## src/rtl/spi_controller.sv

```systemverilog
// spi_controller: SPI mode-0 initiator. Turns single-cycle register commands
// into 16-bit frames {write, addr[6:0], data[7:0]}, sent MSB first, and
// captures CIPO during the data byte of read frames.
//
// Ports:
//   clk, rst_n           clock, asynchronous active-low reset
//   cmd_valid/cmd_ready  command handshake (ready only while idle)
//   cmd_write/addr/wdata command fields (wdata is sent as 0x00 on reads)
//   rsp_valid            one-cycle pulse on the first cycle after nCS rises
//   rsp_rdata            CIPO byte from the last read frame
//   busy                 frame in progress (inverse of cmd_ready)
//   SCLK, nCS, COPI      serial outputs, all driven directly from flops
//   CIPO                 serial input
//
// Timing notes:
//   SETUP    nCS low, SCLK low, COPI = bit 15, for CS_SETUP cycles.
//   HIGH/LOW CLK_DIV cycles each, once per bit plus EXTRA_EDGES trailing
//            pulses. COPI advances on entry to LOW, so it never moves while
//            SCLK is high. Trailing pulses carry zeros shifted in behind
//            bit 0.
//   HOLD     CS_HOLD cycles with SCLK low before nCS rises.
//   GAP      IDLE_GAP cycles with nCS high, then back to IDLE.
//   CS_HOLD and IDLE_GAP must be at least 1.
module spi_controller #(
  parameter int unsigned CLK_DIV     = 4,
  parameter int unsigned CS_SETUP    = 4,
  parameter int unsigned CS_HOLD     = 4,
  parameter int unsigned IDLE_GAP    = 4,
  parameter int unsigned EXTRA_EDGES = 1
) (
  input  logic       clk,
  input  logic       rst_n,
  input  logic       cmd_valid,
  output logic       cmd_ready,
  input  logic       cmd_write,
  input  logic [6:0] cmd_addr,
  input  logic [7:0] cmd_wdata,
  output logic       rsp_valid,
  output logic [7:0] rsp_rdata,
  output logic       busy,
  output logic       SCLK,
  output logic       nCS,
  output logic       COPI,
  input  logic       CIPO
);

  typedef enum logic [2:0] {
    S_IDLE, S_SETUP, S_HIGH, S_LOW, S_HOLD, S_GAP
  } state_t;

  localparam logic [4:0] LAST_BIT = 5'(15 + EXTRA_EDGES);
  localparam logic [7:0] SETUP_LD = 8'(CS_SETUP - 1);
  localparam logic [7:0] DIV_LD   = 8'(CLK_DIV - 1);
  localparam logic [7:0] HOLD_LD  = 8'(CS_HOLD - 1);
  localparam logic [7:0] GAP_LD   = 8'(IDLE_GAP - 1);

  state_t      state, state_n;
  logic [7:0]  ph, ph_n;          // phase counter: counts down, reloaded on each state change
  logic [4:0]  bit_cnt, bit_n;    // SCLK pulse index within the frame
  logic [15:0] sh, sh_n;          // outgoing frame; sh[15] is the bit on the wire
  logic [7:0]  rx, rx_n;          // incoming data byte, copied out at frame end
  logic        is_read, rd_n;
  logic        sclk_n, ncs_n, copi_n, rv_n;
  logic [7:0]  rdata_n;
  logic        ph_done;

  assign ph_done   = (ph == 8'd0);
  assign cmd_ready = (state == S_IDLE);
  assign busy      = ~cmd_ready;

  always_ff @(posedge clk or negedge rst_n) begin
    if (!rst_n) begin
      state     <= S_IDLE;
      ph        <= 8'd0;
      bit_cnt   <= 5'd0;
      sh        <= 16'h0000;
      rx        <= 8'h00;
      is_read   <= 1'b0;
      SCLK      <= 1'b0;
      nCS       <= 1'b1;
      COPI      <= 1'b0;
      rsp_valid <= 1'b0;
      rsp_rdata <= 8'h00;
    end else begin
      state     <= state_n;
      ph        <= ph_n;
      bit_cnt   <= bit_n;
      sh        <= sh_n;
      rx        <= rx_n;
      is_read   <= rd_n;
      SCLK      <= sclk_n;
      nCS       <= ncs_n;
      COPI      <= copi_n;
      rsp_valid <= rv_n;
      rsp_rdata <= rdata_n;
    end
  end

  always_comb begin
    state_n = state;
    ph_n    = ph_done ? 8'd0 : ph - 8'd1;
    bit_n   = bit_cnt;
    sh_n    = sh;
    rx_n    = rx;
    rd_n    = is_read;
    sclk_n  = SCLK;
    ncs_n   = nCS;
    copi_n  = COPI;
    rv_n    = 1'b0;
    rdata_n = rsp_rdata;
    case (state)
      S_IDLE: begin
        if (cmd_valid) begin
          state_n = S_SETUP;
          ph_n    = SETUP_LD;
          bit_n   = 5'd0;
          sh_n    = {cmd_write, cmd_addr, cmd_write ? cmd_wdata : 8'h00};
          rd_n    = ~cmd_write;
          ncs_n   = 1'b0;
          sclk_n  = 1'b0;
          copi_n  = cmd_write;   // frame bit 15
        end
      end
      S_SETUP: begin
        if (ph_done) begin
          state_n = S_HIGH;
          ph_n    = DIV_LD;
          sclk_n  = 1'b1;
        end
      end
      S_HIGH: begin
        if (ph_done) begin
          state_n = S_LOW;
          ph_n    = DIV_LD;
          sclk_n  = 1'b0;
          sh_n    = {sh[14:0], 1'b0};
          copi_n  = sh[14];
          // last HIGH cycle of pulses 8..15 carries data bits 7..0
          if (is_read && bit_cnt >= 5'd8 && bit_cnt <= 5'd15)
            rx_n = {rx[6:0], CIPO};
        end
      end
      S_LOW: begin
        if (ph_done) begin
          if (bit_cnt == LAST_BIT) begin
            state_n = S_HOLD;
            ph_n    = HOLD_LD;
          end else begin
            state_n = S_HIGH;
            ph_n    = DIV_LD;
            bit_n   = bit_cnt + 5'd1;
            sclk_n  = 1'b1;
          end
        end
      end
      S_HOLD: begin
        if (ph_done) begin
          state_n = S_GAP;
          ph_n    = GAP_LD;
          ncs_n   = 1'b1;
          copi_n  = 1'b0;
          rv_n    = 1'b1;
          if (is_read) rdata_n = rx;
        end
      end
      S_GAP: begin
        if (ph_done) state_n = S_IDLE;
      end
      default: state_n = S_IDLE;
    endcase
  end

endmodule

```

## config.mk

```make
export PLATFORM = asap7
export DESIGN_NAME = spi_controller
export DESIGN_NICKNAME = d
export VERILOG_FILES = /design/src/rtl/spi_controller.sv
export SDC_FILE = /design/constraint.sdc
export NUM_CORES = 1
export LEC_CHECK = 0
export ABC_AREA = 1
export BUFFER_PORTS_ARGS = -buffer_cell BUFx2_ASAP7_75t_R
export CELL_PAD_IN_SITES_DETAIL_PLACEMENT = 1
export CELL_PAD_IN_SITES_GLOBAL_PLACEMENT = 1
export CORE_MARGIN = 1
export CORE_UTILIZATION = 52
export CORNER = TC
export CTS_CLUSTER_SIZE = 16
export DETAILED_ROUTE_END_ITERATION = 16
export GPL_TIMING_DRIVEN = 0
export PLACE_DENSITY = 0.88
export SLEW_MARGIN = 10
export SYNTH_ARGS = -nofsm -noshare
export SYNTH_HDL_FRONTEND = slang
export SYNTH_SLANG_ARGS = --single-unit
```

## constraint.sdc

```tcl
# times in ps, capacitances in fF
create_clock -name clk -period 433 [get_ports clk]
set_input_delay 86.6 -clock clk [delete_from_list [all_inputs] [get_ports clk]]
set_output_delay 86.6 -clock clk [all_outputs]
set_load 2 [all_outputs]
```

==> flow_metrics.tcl, run 1 <==
set metrics [dict create \
    drcViolationCount 0 \
    clock_latency_ps 63 \
    grt_pass1_vias 3104 \
    rows 34 \
    p_total_uw 632 \
    cp.arrival_ps 261 \
    firstDrtPassIters 3 \
    dp_hpwl_um 638 \
    fmax_mhz 2880 \
    holdPathStages 2 \
    end_kind "output port" \
    avgSynthCellArea_sq_um 0.140 \
    portBuffers 33 \
    tightestPinTransition_ps 238 \
    p_per_area_nw_per_um2 11600 \
    overflow 0 \
    core_area_sq_um 86.8 \
    cts_buffers 5 \
    final_nets 444 \
    period_share_pct 80.3 \
    fin_ws_ps 85.2 \
    use_m4_pct 1.50 \
    crit_type "flop to output port" \
    dp_slack_ps 95.7 \
    busiest_layer "M2" \
    pin_count 34 \
    dpl_cell_area_sq_um 53.4 \
    setup_violations 0 \
    viasPerCell 6.07 \
    vias 2993 \
    synthTopCellsByArea "DFFASRHQNx1 42%, NAND2x1 9.5%, OAI21x1 9.2%" \
    hold_viol 0 \
    critPathRequiredTime_ps 346 \
    hp-class "input port to flop" \
    slew_headroom_pct 25.7 \
    leakagePower_nw 35.4 \
    synth.distinct_cells 27 \
    area_growth_pct 16.1 \
    start_util_pct 53.9 \
    nFillCells 662 \
    ys_seq_elements 52 \
    grt_usage_pct 8.11 \
    gp_congestion 0.525 \
    gr-usage-m2_pct 18.6 \
    vdd_ir_drop_max_v 0.00401 \
    postCtsSetupBuffers 0 \
    clkSinkCount 52 \
    ctsHtreeMaxLevel 2 \
    die_area_sq_um 132 \
    die_h_um 11.5 \
    yosysMostFrequentCell "INVx1" \
    root_buffer "BUFx2" \
    crit_slowest_cell "DFFASRHQNx1" \
    cts-hold-fix-buffers 0 \
    path_cells "BUFx6f -> NAND2x2 -> NOR2x2 -> INVx1 -> BUFx2" \
    drt-initial-drc-count 94 \
    ctsLongestPathBuffers 2 \
    worst-r2r-cell-count 8 \
    crit_fanout 10 \
    cts_resized 0 \
    yosys_warnings 1 \
    ant_nets 0 \
    clk_pin_slew_ps 53 \
    tns_ps 0 \
    cts_tree "built" \
    die_w_um 11.5 \
    cpPeakStageDelay_ps 70 \
    ys.flop_type "DFFASRHQNx1" \
    synth_largest_area_cell "DFFASRHQNx1" \
    drive_gt1_share_pct 21.9 \
    syn_inst 333 \
    skew_ps 9.18 \
    fin_area_sq_um 54.3 \
    ys_top_cells_by_count "59 x INVx1, 52 x DFFASRHQNx1, 51 x NAND2x1" \
    yosysTopAreaCellShare_pct 42.1 \
    grt_use_m3_pct 16.9 \
    seq_area_frac_synth_pct 42.1 \
    cap_violations 0 \
    syn_area_sq_um 46.8 \
    grt_first_pass_wirelength_mm 1.42 \
    post-route-min-period_ps 348 \
    slew_viol_final 0 \
    start_kind "flop" \
    insertedDiodeCount 0 \
    drt-total-wl_um 830 \
    async_reset_ff_share_pct 100 \
    grt_start_max_net_pins 53 \
    drt-wirelength-per-cell_um 1.68 \
    rsz0062_at_grt "no" \
    status "complete, no violations" \
]
## cells in the final DEF (no fill, tap or decap), types with 4 or more instances in the layout
cell         count
AND2x2          17
AND3x1           5
AO21x1          14
AOI21x1         10
BUFx2           41
BUFx6f           4
DFFASRHQNx1     52
INVx1           59
NAND2x1         51
NAND3x1         26
NOR2x1          15
OA21x2          10
OAI21x1         37
OAI22x1          8
TIEHIx1         52
## final cells by class
cell class | instances | area (sq um) | area share [%]
clock inverter | 3 | 0.525 | 0.967
timing repair buffer | 33 | 2.41 | 4.43
buffer | 11 | 1.17 | 2.15
tie | 52 | 2.27 | 4.19
sequential | 52 | 19.7 | 36.3
inverter | 61 | 2.73 | 5.02
clock buffer | 5 | 0.365 | 0.672
tap | 68 | 1.98 | 3.65
multi-input combinational | 208 | 23.1 | 42.6
## routing by layer
layer / part of all wire, % / vias up / wire, um
M2: 40 / 1679 / 333
M1: - / 1176 / -
M6: 0 / 0 / 0
M3: 51 / 107 / 426
M4: 4.6 / 31 / 38
M5: 3.7 / 0 / 31
M7: 0 / - / 0
## where the power goes
| part | internal (mW) | switching [mW] |
|---|---|---|
| combinational | 0.132 | 0.245 |
| sequential | 0.157 | 0.0297 |
| clock | 0.0168 | 0.0516 |
## logic make-up (layout without fill, tap and decap cells)
group / count (synthesis) / after routing / share of synthesized area [%]
XOR/XNOR: 4 / 4 / 1.37
buffers and inverters: 72 / 113 / 8.32
AND/OR/NAND/NOR: 125 / 125 / 29.1
flip-flops: 52 / 52 / 42.1
other: 1 / 52 / 0.0935
AO/OA/AOI/OAI: 79 / 79 / 19.0
## registers in the layout, indices dropped and copies added (netlist names), 3 cells and up
| name | count |
|---|---|
| ph | 8 |
| sh | 15 |
| bit_cnt | 5 |
| state | 3 |
| rx | 8 |
| rsp_rdata | 8 |
## path summary, 6_finish.rpt
path	start	end	slack, ps
min in group asynchronous	rst_n	sh[3]	59
hold / removal	CIPO	rx[0]	38
max in group asynchronous	rst_n	nCS	269
hold reg to reg	rx[5]	rsp_rdata[5]	53
setup / recovery	state[2]	busy	85
setup reg to reg	state[2]	sh[12]	91
## critical path, delay by kind of cell, from the launching register on
family,cells,cell delay [ps]
buffers and inverters,3,61
DFF,1,70
and+or+nand+nor,2,66
## through the flow
step,hold WS (ps),util (%),std cells
after global placement,55.8,61.5,485
after CTS,36.5,62.6,493
after global routing,32.9,62.6,493
after floorplan,54.8,-,384
final,37.8,62.6,493
after detailed placement,56.8,61.5,485
Power figures use the tool's default switching activity.
==> run 2, diff against run 1 <==
- CORE_UTILIZATION: 52 -> 48
- PLACE_DENSITY: 0.88 -> 0.82
- clock period: 433 -> 350 ps (I/O delays scaled with it)
==> flow_metrics.tcl, run 2 (same netlist as run 1, synthesis figures left out) <==
set metrics [dict create \
    dp.cells 489 \
    crit_type "flop to flop" \
    final_nets 448 \
    rows 36 \
    setup_violations 0 \
    regMostFlops "sh" \
    core_area_sq_um 95.5 \
    m4_length_um 44 \
    dp_hpwl_um 612 \
    wl_m3_um 417 \
    grt_start_max_net_pins 53 \
    rr_startpoint "ph[1]" \
    worst-r2r-cell-count 8 \
    crit_slowest_cell "DFFASRHQNx1" \
    cts-hold-fix-buffers 0 \
    path_buf_inv 1 \
    cp_num_cells 8 \
    gp_congestion 0.515 \
    endpoint "rsp_rdata[6]" \
    start_kind "flop" \
    drive_gt1_share_pct 22.6 \
    end_kind "flop" \
    clk_pin_slew_ps 53 \
    vias 3033 \
    crit_fanout 10 \
    postCtsSetupBuffers 0 \
    layout_commonest_cell "INVx1" \
    area_growth_pct 16.5 \
    firstDrtPassIters 3 \
    dp_slack_ps 12.7 \
    tightestPinTransition_ps 233 \
    p_per_area_nw_per_um2 14400 \
    topRoutingLayerUsed "M5" \
    die_h_um 11.9 \
    largest_reg_flops 15 \
    critPathTopFamily "simple AND/OR/NAND/NOR gates" \
    post-route-min-period_ps 331 \
    slew_viol_final 0 \
    grt_usage_pct 7.77 \
    drt-initial-drc-count 54 \
    status "complete, no violations" \
    ctsHtreeMaxLevel 2 \
    cts_resized 0 \
    nFillCells 708 \
    vdd_ir_drop_max_v 0.00472 \
    hp-class "input port to flop" \
    ff2ff_setup_slack_ps 19 \
    ctsLongestPathBuffers 2 \
    clock_latency_ps 62 \
    drcViolationCount 0 \
    viasPerCell 6.05 \
    portBuffers 33 \
    root_buffer "BUFx2" \
    die_area_sq_um 141 \
    drt-wirelength-per-cell_um 1.64 \
    grt_pass1_vias 3065 \
    final_cell_mix "59 x INVx1, 52 x DFFASRHQNx1, 52 x TIEHIx1" \
    path_cells "NAND2x1 -> NOR2x1 -> NAND3x2 -> NOR2x1 -> NAND2x2 -> BUFx3 -> NAND2x1 -> OAI21x1" \
    stdcell_count 501 \
    grt_first_pass_wirelength_mm 1.40 \
    cts_tree "built" \
    critPathRequiredTime_ps 397 \
    slew_headroom_pct 27.1 \
    crit_start "ph[1]" \
    cts_buffers 5 \
    die_w_um 11.9 \
    cap_violations 0 \
    hold_viol 0 \
    fmax_mhz 3020 \
    clkSinkCount 52 \
    tns_ps 0 \
    m2_length_um 329 \
    period_share_pct 94.6 \
    overflow 0 \
    rsz0062_at_grt "no" \
    cpPeakStageDelay_ps 84 \
    pin_count 34 \
    ant_nets 0 \
    start_util_pct 49.0 \
    insertedDiodeCount 0 \
    skew_ps 8.07 \
    fin_ws_ps 19.0 \
    r2r_end "rsp_rdata[6]" \
    drt-total-wl_um 824 \
    leakagePower_nw 35.8 \
    cp.arrival_ps 378 \
]
-- run 2: changes by cell type in the layout (fill, tap and decap cells not counted), sizes merged --
cell / delta
INV: +1
CKINVDC: -1
BUF: +4
-- run 2: how the worst min path moves through the flow --
stage                from      endpoint  cells after the start
floorplan           rst_n           nCS                      0
global placement    rx[5]  rsp_rdata[5]                      1
detailed placement  rx[5]  rsp_rdata[5]                      1
CTS                  CIPO         rx[0]                      2
global route         CIPO         rx[0]                      2
finish               CIPO         rx[0]                      2
-- run 2: power breakdown --
part	leakage, nW	internal [mW]	switching [mW]
Sequential	8.02	0.194	0.0345
Combinational	27.1	0.172	0.304
Clock	0.674	0.0197	0.0613
Total	35.8	0.385	0.400
-- run 2: metrics by stage --
| stage | utilization, % | area, sq um | hold WS, ps | total power, mW |
|---|---|---|---|---|
| 2_1_floorplan | - | 49.0 | 43.3 | 0.640 |
| 3_3_place_gp | 56.0 | 53.5 | 56.1 | 0.694 |
| 3_5_place_dp | 56.0 | 53.5 | 56.2 | 0.702 |
| 4_1_cts | 56.7 | 54.2 | 21.4 | 0.781 |
| 5_1_grt | 57.1 | 54.5 | 17.6 | 0.822 |
| 6_report | 57.1 | 54.5 | 22.9 | 0.786 |
-- run 2: cell type report --
class / count / area, sq um / area share, %
multi-input cells: 208 / 23.1 / 42.4
flip-flops and latches: 52 / 19.7 / 36.2
repair buffers: 37 / 2.76 / 5.06
inverters: 61 / 2.73 / 5.00
tie cells: 52 / 2.27 / 4.17
well taps: 72 / 2.10 / 3.85
plain buffers: 11 / 1.17 / 2.14
clock buffers: 5 / 0.365 / 0.669
clock inverters: 3 / 0.277 / 0.508
-- run 2: routing by layer --
metal | vias to the layer above | GRT usage [%]
M1 | 1184 | -
M2 | 1699 | 17.9
M3 | 116 | 15.9
M4 | 34 | 1.66
M5 | 0 | 2.50
M6 | 0 | 0
M7 | - | 0
-- run 2: worst register-to-register path, stage delays in order, from the launching register on --
cell,delay [ps]
DFFASRHQNx1,84
NAND2x1,25
NOR2x1,31
NAND3x2,42
NOR2x1,34
NAND2x2,35
BUFx3,42
NAND2x1,17
OAI21x1,10
==> run 3, diff against run 2 <==
- clock period: 350 -> 310 ps (I/O delays scaled with it)
==> flow_metrics.tcl, run 3 (same netlist as run 1, synthesis figures left out) <==
set metrics [dict create \
    critPathRequiredTime_ps 353 \
    dp_hpwl_um 612 \
    portBuffers 33 \
    end_kind "flop" \
    worst-r2r-cell-count 9 \
    path_cells "NAND2x1 -> NOR2x2 -> NAND3x2 -> AOI21x1 -> BUFx6f -> INVx5 -> BUFx6f -> OAI21x1 -> NAND2x1" \
    rows 36 \
    area_growth_pct 19.3 \
    use_m4_pct 1.66 \
    core_area_sq_um 95.5 \
    clkSinkCount 52 \
    cts_tree "built" \
    regMostFlops "sh" \
    drive_gt1_share_pct 25.7 \
    p_total_uw 926 \
    insertedDiodeCount 0 \
    start_kind "flop" \
    crit_start "ph[1]" \
    firstDrtPassIters 4 \
    holdPathStages 2 \
    slew_viol_final 0 \
    crit_fanout 10 \
    final_cell_mix "57 x INVx1, 52 x DFFASRHQNx1, 52 x TIEHIx1" \
    cap_violations 0 \
    min_from "CIPO" \
    p_int_uw 459 \
    root_buffer "BUFx2" \
    p_sw_share_pct 50.4 \
    vias 3093 \
    drt-initial-drc-count 36 \
    pwr-share-seq_pct 27.5 \
    ctsHtreeMaxLevel 2 \
    cp.arrival_ps 347 \
    gp_congestion 0.515 \
    fin_ws_ps 6.34 \
    utilization_pct 58.4 \
    ctsLongestPathBuffers 2 \
    clk_pin_slew_ps 54 \
    drcViolationCount 0 \
    rr_startpoint "ph[1]" \
    power_frac_comb_pct 62.5 \
    largest_reg_flops 15 \
    fmax_mhz 3290 \
    cts-hold-fix-buffers 0 \
    viasPerCell 6.04 \
    nFillCells 718 \
    drt-wirelength-per-cell_um 1.68 \
    cts_buffers 5 \
    grt_start_max_net_pins 53 \
    cpPeakStageDelay_ps 76 \
    grt_use_m3_pct 16.1 \
    leakagePower_nw 38.0 \
    hold_ws_ps 14.4 \
    hp-class "input port to flop" \
    start_util_pct 49.0 \
    slew_headroom_pct 16.6 \
    post-route-min-period_ps 304 \
    die_h_um 11.9 \
    r2r_end "sh[13]" \
    die_area_sq_um 141 \
    tightestPinTransition_ps 267 \
    min_to "rx[0]" \
    drt-total-wl_um 860 \
    final_nets 459 \
    layout_commonest_cell "INVx1" \
    p_per_area_nw_per_um2 16600 \
    grt_pass1_vias 3107 \
    gr-usage-m2_pct 18.3 \
    crit_slowest_cell "DFFASRHQNx1" \
    status "complete, no violations" \
    p_sw_uw 467 \
    period_share_pct 98.0 \
    grt_first_pass_wirelength_mm 1.42 \
    skew_ps 8.40 \
    die_w_um 11.9 \
    hold_viol 0 \
    busiest_layer "M2" \
    crit_type "flop to flop" \
    pin_count 34 \
    clock_latency_ps 62 \
    dp_slack_ps -27.3 \
    overflow 0 \
    clock_power_share_pct 9.9 \
    ff2ff_setup_slack_ps 6 \
    grt_usage_pct 7.89 \
    setup_violations 0 \
    ant_nets 0 \
    vdd_ir_drop_max_v 0.00539 \
]
[run 3: worst max path at each step]
stage | endpoint | slack [ps]
finish | sh[13] | 6
detailed placement | rsp_rdata[6] | -27
global route | sh[7] | -7
floorplan | rsp_rdata[6] | 2
global placement | rsp_rdata[6] | -26
CTS | rx[0] | 1
[run 3: power by group through the flow]
stage          Clock [mW]  Sequential [mW]  Combinational, mW
2_1_floorplan           0            0.261              0.462
3_3_place_gp            0            0.265              0.519
3_5_place_dp            0            0.266              0.526
4_1_cts            0.0943            0.255              0.556
5_1_grt            0.0994            0.259              0.608
6_report           0.0920            0.255              0.579
[run 3: layout make-up]
class | count | area [sq um] | share of cell area [%]
well taps | 72 | 2.10 | 3.76
clock inverters | 3 | 0.277 | 0.496
inverters | 61 | 2.80 | 5.02
tie cells | 52 | 2.27 | 4.08
multi-input cells | 208 | 23.3 | 41.8
repair buffers | 48 | 3.78 | 6.77
flip-flops and latches | 52 | 19.7 | 35.3
plain buffers | 11 | 1.20 | 2.14
clock buffers | 5 | 0.365 | 0.653
[run 3: timing repair]
item                                    4_1_cts  5_1_grt
resized for setup                             4        6
pin swaps                                     3        5
endpoints found under the setup margin       35       31
gates cloned                                  0        0
setup buffers                                 7        8
[run 3: layer usage]
| layer | vias up | routed length (um) |
|---|---|---|
| M6 | 0 | 0 |
| M4 | 36 | 43 |
| M5 | 0 | 31 |
| M2 | 1732 | 340 |
| M1 | 1206 | - |
| M7 | - | 0 |
| M3 | 119 | 444 |
[run 3: per-stage QoR]
stage          cells  cell area [sq um]  TNS (ps)
2_1_floorplan    384               49.0         0
3_3_place_gp     489               53.5      -323
3_5_place_dp     489               53.5      -398
4_1_cts          504               54.9         0
5_1_grt          512               55.8     -50.0
6_report         512               55.8         0
[run 3: critical path, delay by kind of cell (launching register included)]
family                 cells  cell delay, ps
DFF                        1              76
AOI/OAI and AO/OA          2              30
and+or+nand+nor            4             101
buffers and inverters      3              70
